===== src/rtl/idli_sqr_m.sv =====
// Nibble-serial instruction sequencer: owns the nibble counter, the INIT/FETCH/EXEC
// state machine, the serial PC increment and the register selector hold for EXEC.
module idli_sqr_m #(
   parameter logic [15:0] PC_RST = 16'h0000
) (
   input  logic       i_sqr_gck,
   input  logic       i_sqr_rst,
   input  logic [3:0] i_sqr_mem_data,
   input  logic       i_sqr_mem_vld,
   input  logic       i_sqr_a_wen,
   input  logic [3:0] i_sqr_pc_data,
   output logic       o_sqr_mem_req,
   output logic [1:0] o_sqr_ctr,
   output logic       o_sqr_exec,
   output logic [6:0] o_sqr_op,
   output logic [2:0] o_sqr_grf_a,
   output logic       o_sqr_grf_a_vld,
   output logic [2:0] o_sqr_grf_b,
   output logic [2:0] o_sqr_grf_c,
   output logic       o_sqr_grf_pc_vld,
   output logic [3:0] o_sqr_grf_pc_data
);

   typedef enum logic [1:0] {
      ST_INIT  = 2'd0,
      ST_FETCH = 2'd1,
      ST_EXEC  = 2'd2
   } state_t;

   state_t      r_state;
   state_t      w_state_nxt;
   logic [1:0]  r_ctr;
   logic [15:0] r_instr;
   logic        r_carry;
   logic        r_act;
   logic        w_act;
   logic        w_cin;
   logic [4:0]  w_sum;
   logic        w_fetch_act;

   // The memory valid is only looked at on nibble 0; the rest of the slot follows r_act.
   assign w_act       = (r_ctr == 2'd0) ? i_sqr_mem_vld : r_act;
   assign w_cin       = (r_ctr == 2'd0) ? 1'b1 : r_carry;
   assign w_sum       = {1'b0, i_sqr_pc_data} + {4'd0, w_cin};
   assign w_fetch_act = (r_state == ST_FETCH) && w_act;

   assign o_sqr_ctr   = r_ctr;
   assign o_sqr_op    = r_instr[15:9];
   assign o_sqr_grf_c = r_instr[8:6];
   assign o_sqr_grf_b = r_instr[5:3];
   assign o_sqr_grf_a = r_instr[2:0];

   // State register and free-running nibble counter.
   always_ff @(posedge i_sqr_gck) begin
      if (i_sqr_rst) begin
         r_state <= ST_INIT;
         r_ctr   <= 2'd0;
      end else begin
         r_state <= w_state_nxt;
         r_ctr   <= r_ctr + 2'd1;
      end
   end

   // Fetch datapath: instruction shift-in, PC carry chain and slot activity.
   always_ff @(posedge i_sqr_gck) begin
      if (i_sqr_rst) begin
         r_instr <= 16'h0000;
         r_carry <= 1'b0;
         r_act   <= 1'b0;
      end else begin
         if (r_state == ST_FETCH) begin
            r_act <= w_act;
         end else begin
            r_act <= 1'b0;
         end
         if (w_fetch_act) begin
            r_instr <= {i_sqr_mem_data, r_instr[15:4]};
            r_carry <= w_sum[4];
         end else begin
            r_instr <= r_instr;
            r_carry <= r_carry;
         end
      end
   end

   // Next-state logic; transitions only on the last nibble of a slot.
   always_comb begin
      w_state_nxt = r_state;
      case (r_state)
         ST_INIT: begin
            if (r_ctr == 2'd3) w_state_nxt = ST_FETCH;
            else               w_state_nxt = ST_INIT;
         end
         ST_FETCH: begin
            if ((r_ctr == 2'd3) && w_act) w_state_nxt = ST_EXEC;
            else                          w_state_nxt = ST_FETCH;
         end
         ST_EXEC: begin
            if (r_ctr == 2'd3) w_state_nxt = ST_FETCH;
            else               w_state_nxt = ST_EXEC;
         end
         default: w_state_nxt = ST_INIT;
      endcase
   end

   // Output decode; A and PC write enables are mutually exclusive by state.
   always_comb begin
      o_sqr_mem_req     = 1'b0;
      o_sqr_exec        = 1'b0;
      o_sqr_grf_a_vld   = 1'b0;
      o_sqr_grf_pc_vld  = 1'b0;
      o_sqr_grf_pc_data = 4'd0;
      case (r_state)
         ST_INIT: begin
            o_sqr_grf_pc_vld  = 1'b1;
            o_sqr_grf_pc_data = PC_RST[{r_ctr, 2'b00} +: 4];
         end
         ST_FETCH: begin
            o_sqr_mem_req = 1'b1;
            if (w_act) begin
               o_sqr_grf_pc_vld  = 1'b1;
               o_sqr_grf_pc_data = w_sum[3:0];
            end else begin
               o_sqr_grf_pc_vld  = 1'b0;
               o_sqr_grf_pc_data = 4'd0;
            end
         end
         ST_EXEC: begin
            o_sqr_exec      = 1'b1;
            o_sqr_grf_a_vld = i_sqr_a_wen;
         end
         default: begin
            o_sqr_mem_req     = 1'b0;
            o_sqr_exec        = 1'b0;
            o_sqr_grf_a_vld   = 1'b0;
            o_sqr_grf_pc_vld  = 1'b0;
            o_sqr_grf_pc_data = 4'd0;
         end
      endcase
   end

endmodule

===== config.mk =====
export PLATFORM = asap7
export DESIGN_NAME = idli_sqr_m
export DESIGN_NICKNAME = d
export VERILOG_FILES = /design/src/rtl/idli_sqr_m.sv
export SDC_FILE = /design/constraint.sdc
export NUM_CORES = 1
export LEC_CHECK = 0
export ABC_AREA = 0
export ABC_CLOCK_PERIOD_IN_PS = 612
export BUFFER_PORTS_ARGS = -buffer_cell BUFx2_ASAP7_75t_R
export CORE_MARGIN = 1.2
export CORE_UTILIZATION = 55
export CORNER = TC
export CTS_CLUSTER_DIAMETER = 25
export DETAILED_ROUTE_END_ITERATION = 10
export GPL_ROUTABILITY_DRIVEN = 0
export HOLD_SLACK_MARGIN = 10.0
export PLACE_DENSITY = 0.85
export SKIP_LAST_GASP = 1
export SLEW_MARGIN = 20
export SYNTH_ARGS = -nofsm -noshare
export SYNTH_HDL_FRONTEND = slang
export SYNTH_SLANG_ARGS = --single-unit

===== constraint.sdc =====
# times in ps, capacitances in fF
create_clock -name i_sqr_gck -period 612 [get_ports i_sqr_gck]
set_input_delay 91.8 -clock i_sqr_gck [delete_from_list [all_inputs] [get_ports i_sqr_gck]]
set_output_delay 91.8 -clock i_sqr_gck [all_outputs]
set_load 0.5 [all_outputs]

### After elaboration in Yosys (flattened, before gate mapping)

Cells that the tools add are included.

| storage, ports and cells | value |
|---|---|
| register bits | 22 |
| input bits | 12 |

| operators by class | value |
|---|---|
| reductions and logical operators | 5 |
| bitwise gates (word level) | 1 |
| multiplexer cells | 13 |
| equality and inequality tests | 3 |
| $add $sub $neg | 2 |
| shift operators | 1 |

Operator list:

| cell | count |
|---|---|
| 16-bit by 5-bit variable part select with 4-bit output (first input constant) | 1 |
| 4-bit one-hot mux with 2 select lines | 1 |
| 1-bit two-way mux | 7 |
| 2-bit one-hot mux with 3 select lines | 1 |
| 4-bit by 1-bit adder with 5-bit output | 1 |
| 2-bit == test (second input constant) | 2 |
| 2-bit zero test | 2 |
| 2-bit two-way mux | 2 |
| 4-bit two-way mux | 1 |
| 2-bit by 1-bit adder with 2-bit output (second input constant) | 1 |
| 2-bit by 1-bit == test with 1-bit output (second input constant) | 1 |
| 1-bit logical AND | 2 |
| 1-bit one-hot mux with 2 select lines | 1 |
| 2-bit OR reduction | 1 |
| 1-bit NOT | 1 |

### Logic depth before layout (Yosys ltp)

| depth | value |
|---|---|
| word-level depth | 5 |
| gate-level depth with buffers | 6 |

### Least setup slack after synthesis

Ideal clock, no wire load.

| timing path | value |
|---|---|
| path kind | input to output |
| start point | input port i_sqr_mem_vld |
| end point | output port o_sqr_grf_pc_data[0] |
| required time | 520.2 ps |
| data arrival time | 219.5 ps |
| cell stages on the path | 4 |
| setup slack | 300.7 ps |
| path through | NAND3x1 AOI211x1 BUFx6f AND3x4 |

| on the way | value |
|---|---|
| longest elaborated chain between the ends | 3 |

RTL lines:

| element | line | source |
|---|---|---|
| from (decl) | 9 | `input logic i_sqr_mem_vld,` |
| 1-bit two-way mux | 42 | `assign w_act = (r_ctr == 2'd0) ? i_sqr_mem_vld : r_act;` |
| 4-bit two-way mux | 120 | `if (w_act) begin` |
| 4-bit one-hot mux with 2 select lines | 113 | `case (r_state)` |
| to (decl) | 21 | `output logic [3:0] o_sqr_grf_pc_data` |

No other way between the ends.

### Worst setup path in the final report

| timing path | value |
|---|---|
| start point | register r_ctr[0], in the netlist o_sqr_ctr[0] |
| end point | output port o_sqr_grf_pc_data[0] |

| on the way | value |
|---|---|
| longest elaborated chain between the ends | 5 |
| elaborated cells between the ends (all ways) | 7 |
| those cells by class | add/sub (1); shift (1); mux (4); reduce/logical (1) |

RTL lines:

| element | line | source |
|---|---|---|
| from (decl) | 32 | `logic [1:0] r_ctr;` |
| from (signal assigned) | 60 | `r_ctr <= r_ctr + 2'd1;` |
| 2-bit zero test | 42, 43 |  |
| 1-bit two-way mux | 43 | `assign w_cin = (r_ctr == 2'd0) ? 1'b1 : r_carry;` |
| 4-bit by 1-bit adder with 5-bit output | 44 | `assign w_sum = {1'b0, i_sqr_pc_data} + {4'd0, w_cin};` |
| 4-bit two-way mux | 120 |  |
| 4-bit one-hot mux with 2 select lines * | 113 |  |

Every way passes the cells marked *; elsewhere a longest branch is shown, timed or not.

==> metrics.md <==
| Metric | Value |
|---|---|
| Outcome | completed |
| Worst Path Max Fanout | 16 |
| Hold violation count in the final report | 0 |
| Transition time at the pin with the least slew margin | 165 ps |
| Number of vias in the routed layout | 1049 |
| Worst Path Class, Setup | reg2out |
| Switching power as a share of total power | 25.5% |
| GR Overflow Total | 0 |
| Data required time of the critical path | 520 ps |
| Number of clock sinks seen by CTS | 22 |
| Cell Chain, Critical Path | AO21x2 > AOI211x1 > AND3x4 > BUFx2 |
| Reg-to-Reg Start | o_sqr_ctr[0] |
| Initial cell density of the core | 57.4% |
| Core Footprint | 26.9 um2 |
| Post-cts sizing count | 0 |
| Die H | 7.70 um |
| Worst reg2reg path depth | 4 |
| Endpoint of the worst-slack reg-to-reg timing path | r_carry |
| Internal reg-to-reg setup slack | 327 ps |
| Number of buffers inserted by hold repair at cts | 0 |
| Hold crit path type | in2reg |
| Min-Delay Path Depth | 2 |
| Kind of capture point of the worst setup path | primary output |
| Synthesis-to-finish area growth | 21.3% |
| Final Skew | 4.31 ps |
| Total inserted antenna cells | 0 |
| Latest clock arrival within the worst-skew pair | 48 ps |
| Most common cell after layout, fill and taps aside | BUFx2_ASAP7_75t_R |
| IO buf count | 37 |
| Setup repair after global routing missed its margin | no |
| Register bit count reported by yosys | 22 |
| Postcts setup bufs | 0 |
| Mapped Avg Cell Area | 0.131 um2 |
| HPWL Detailed | 206 um |
| Number of nets in the synthesized netlist | 130 |
| Number of different library cells in the post-synthesis netlist | 24 |
| Post-synth design cell area | 15.4 um2 |
| Drt pass-1 iters | 3 |
| Share of cells above drive strength 1 | 51.0% |
| Number of global-route vias before repair | 1009 |
| Net load switching power | 19.0 uW |
| Routed Antenna Nets | 0 |
| Number of buffers and inverters on the critical path | 1 |
| Initial DRC count | 12 |
| Comb power frac | 13.6% |
| Power per Cell Area | 3990 nW/um2 |
| M2 WL | 99 um |
| Final nets | 164 |
| Worst-path clk slew | 38 ps |
| Wire length per cell | 1.36 um |
| Wire length on M4 | 20 um |
| Final wirelength | 257 um |
| Data arrival at the endpoint of the critical path | 330 ps |
| Depth of the CTS H-tree | 1 |
| Cell with the largest stage delay on the worst path | DFFHQNx1_ASAP7_75t_R |
| Clock tree from TritonCTS | done |
| Fmax achieved | 2370 MHz |
| Critical Path Start Type | flip-flop |
| Worst hold slack after final layout | 47.0 ps |
| Gate family responsible for the most delay along the worst path | compound AO/OA/AOI/OAI gates |
| Number of buffers added by the clock tree synthesis step | 3 |
| Commonest cells after routing, fill and taps aside | 40 x BUFx2_ASAP7_75t_R, 22 x INVx1_ASAP7_75t_R, 22 x DFFHQNx1_ASAP7_75t_R |
| Proportion of power drawn by flip-flops and latches | 61.2% |
| Full die area | 59.2 um2 |
| Aggregate global-route resource usage | 5.37% |
| DRC Markers | 0 |
| Via-to-Cell Ratio | 5.55 |
| Peak supply drop | 0.00197 V |
| Placement Rows | 19 |
| Die span in x | 7.70 um |
| Bufs on Longest Clock Path | 2 |
| Clock power frac | 25.2% |
| Top Ports | 38 |
| Pin count of the biggest net entering global routing | 25 |
| Setup_tns | 0 ps |
| Pint | 55.6 uW |
| Number of max-slew violations in the final report | 0 |
| Hold path startpoint | i_sqr_rst |
| M3 wire length | 119 um |
| Max Cap Viol | 0 |
| Slowest Stage Delay on Critical Path | 89 ps |
| Util after Layout | 69.6% |
| Hold Path End | r_state[1] |
| P_leak | 18.1 nW |
| Synth warn | 1 |
| Setup-violating endpoint count in the final report | 0 |
| Root buffer selected by CTS | BUFx2_ASAP7_75t_R |
| Max-Slew Margin vs Limit | 48.4% |
| Number of standard cells after synthesis | 118 |
| Post-synthesis sequential area ratio | 41.6% |
| Final critical-path share of the clock period | 68.9% |
| Wire length of the first global-routing pass | 423 um |
| Shortest period the worst path allows | 422 ps |
==> sequential cells by signal, indices dropped and copies added (netlist names) <==
| register | cells |
|---|---|
| r_instr | 16 |
| r_act | 1 |
| r_state | 2 |
| o_sqr_ctr | 2 |
| r_carry | 1 |
==> synth_stat cells <==
| cell type | number | area share [%] |
|---|---|---|
| OR2x2_ASAP7_75t_R | 4 | 2.3 |
| NAND2x1_ASAP7_75t_R | 14 | 7.9 |
| DFFHQNx1_ASAP7_75t_R | 22 | 42 |
| OAI21x1_ASAP7_75t_R | 1 | 0.76 |
| AND3x1_ASAP7_75t_R | 2 | 1.1 |
| BUFx3_ASAP7_75t_R | 1 | 0.57 |
| AO211x2_ASAP7_75t_R | 1 | 1.5 |
| OR3x1_ASAP7_75t_R | 2 | 1.1 |
| AND2x2_ASAP7_75t_R | 8 | 4.5 |
| OA21x2_ASAP7_75t_R | 1 | 0.66 |
| NOR2x1_ASAP7_75t_R | 2 | 1.1 |
| AOI211x1_ASAP7_75t_R | 2 | 2.3 |
| XNOR2x2_ASAP7_75t_R | 2 | 2.1 |
| NAND3x1_ASAP7_75t_R | 2 | 2.1 |
| AO32x1_ASAP7_75t_R | 1 | 0.76 |
| AO21x1_ASAP7_75t_R | 3 | 1.7 |
| AO21x2_ASAP7_75t_R | 1 | 0.66 |
| XOR2x2_ASAP7_75t_R | 2 | 2.1 |
| BUFx2_ASAP7_75t_R | 4 | 1.9 |
| AOI21x1_ASAP7_75t_R | 1 | 0.76 |
| BUFx6f_ASAP7_75t_R | 3 | 2.8 |
| AND3x4_ASAP7_75t_R | 1 | 1.3 |
| OA211x2_ASAP7_75t_R | 16 | 12 |
| INVx1_ASAP7_75t_R | 22 | 6.2 |
==> final cells by class <==
cell class | instances | area [um2]
clock buffer | 3 | 0.219
clock inverter | 1 | 0.0729
fill | 149 | 8.16
inverter | 22 | 0.962
multi-input combinational | 66 | 7.23
sequential | 22 | 6.42
tap | 38 | 1.11
timing repair buffer | 37 | 2.70
==> metrics by stage <==
| step | area (um2) | worst slack (ps) | power, mW | std cells |
|---|---|---|---|---|
| 6_report | 18.7 | 190 | 0.0747 | 189 |
| 5_1_grt | 18.7 | 173 | 0.0769 | 189 |
| 4_1_cts | 18.7 | 189 | 0.0749 | 189 |
| 3_5_place_dp | 18.4 | 226 | 0.0580 | 185 |
| 3_3_place_gp | 18.4 | 230 | 0.0577 | 185 |
| 2_1_floorplan | 15.4 | 301 | 0.0556 | 118 |
==> worst max-delay path by stage <==
stage                       start                   end  slack, ps  cells past startpoint
finish               o_sqr_ctr[0]  o_sqr_grf_pc_data[0]        190                      4
global route         o_sqr_ctr[0]  o_sqr_grf_pc_data[0]        173                      4
CTS                  o_sqr_ctr[0]  o_sqr_grf_pc_data[0]        189                      4
detailed placement  i_sqr_mem_vld  o_sqr_grf_pc_data[0]        226                      5
global placement    i_sqr_mem_vld  o_sqr_grf_pc_data[0]        230                      5
floorplan           i_sqr_mem_vld  o_sqr_grf_pc_data[0]        301                      4
==> metal layers <==
metal  share of wire [%]  vias up  GRT usage (%)
M6                     0        0              0
M1                     -      444              -
M7                     0        -              0
M3                    46       51           10.6
M4                   7.8       24           2.12
M2                    39      530           11.2
M5                   6.6        0           2.17
==> cells by family after synthesis <==
group,synth area share [%]
xor+xnor,4.16
compound gates,21.2
simple gates,21.6
buf+inv,11.5
flops,41.6
==> worst register-to-register path: stages, from the launching register on <==
cell	delay [ps]
DFFHQNx1_ASAP7_75t_R	87
AO21x2_ASAP7_75t_R	43
AOI211x1_ASAP7_75t_R	79
AND3x1_ASAP7_75t_R	47
OA21x2_ASAP7_75t_R	23
==> power by group through the flow <==
| stage | clock (mW) | combinational, mW | sequential (mW) |
|---|---|---|---|
| final | 0.0188 | 0.0102 | 0.0457 |
| after global routing | 0.0203 | 0.0108 | 0.0458 |
| after CTS | 0.0188 | 0.0103 | 0.0457 |
| after detailed placement | 0 | 0.0103 | 0.0477 |
| after global placement | 0 | 0.0101 | 0.0477 |
| after floorplan | 0 | 0.00901 | 0.0466 |
Power figures use the tool's default switching activity.
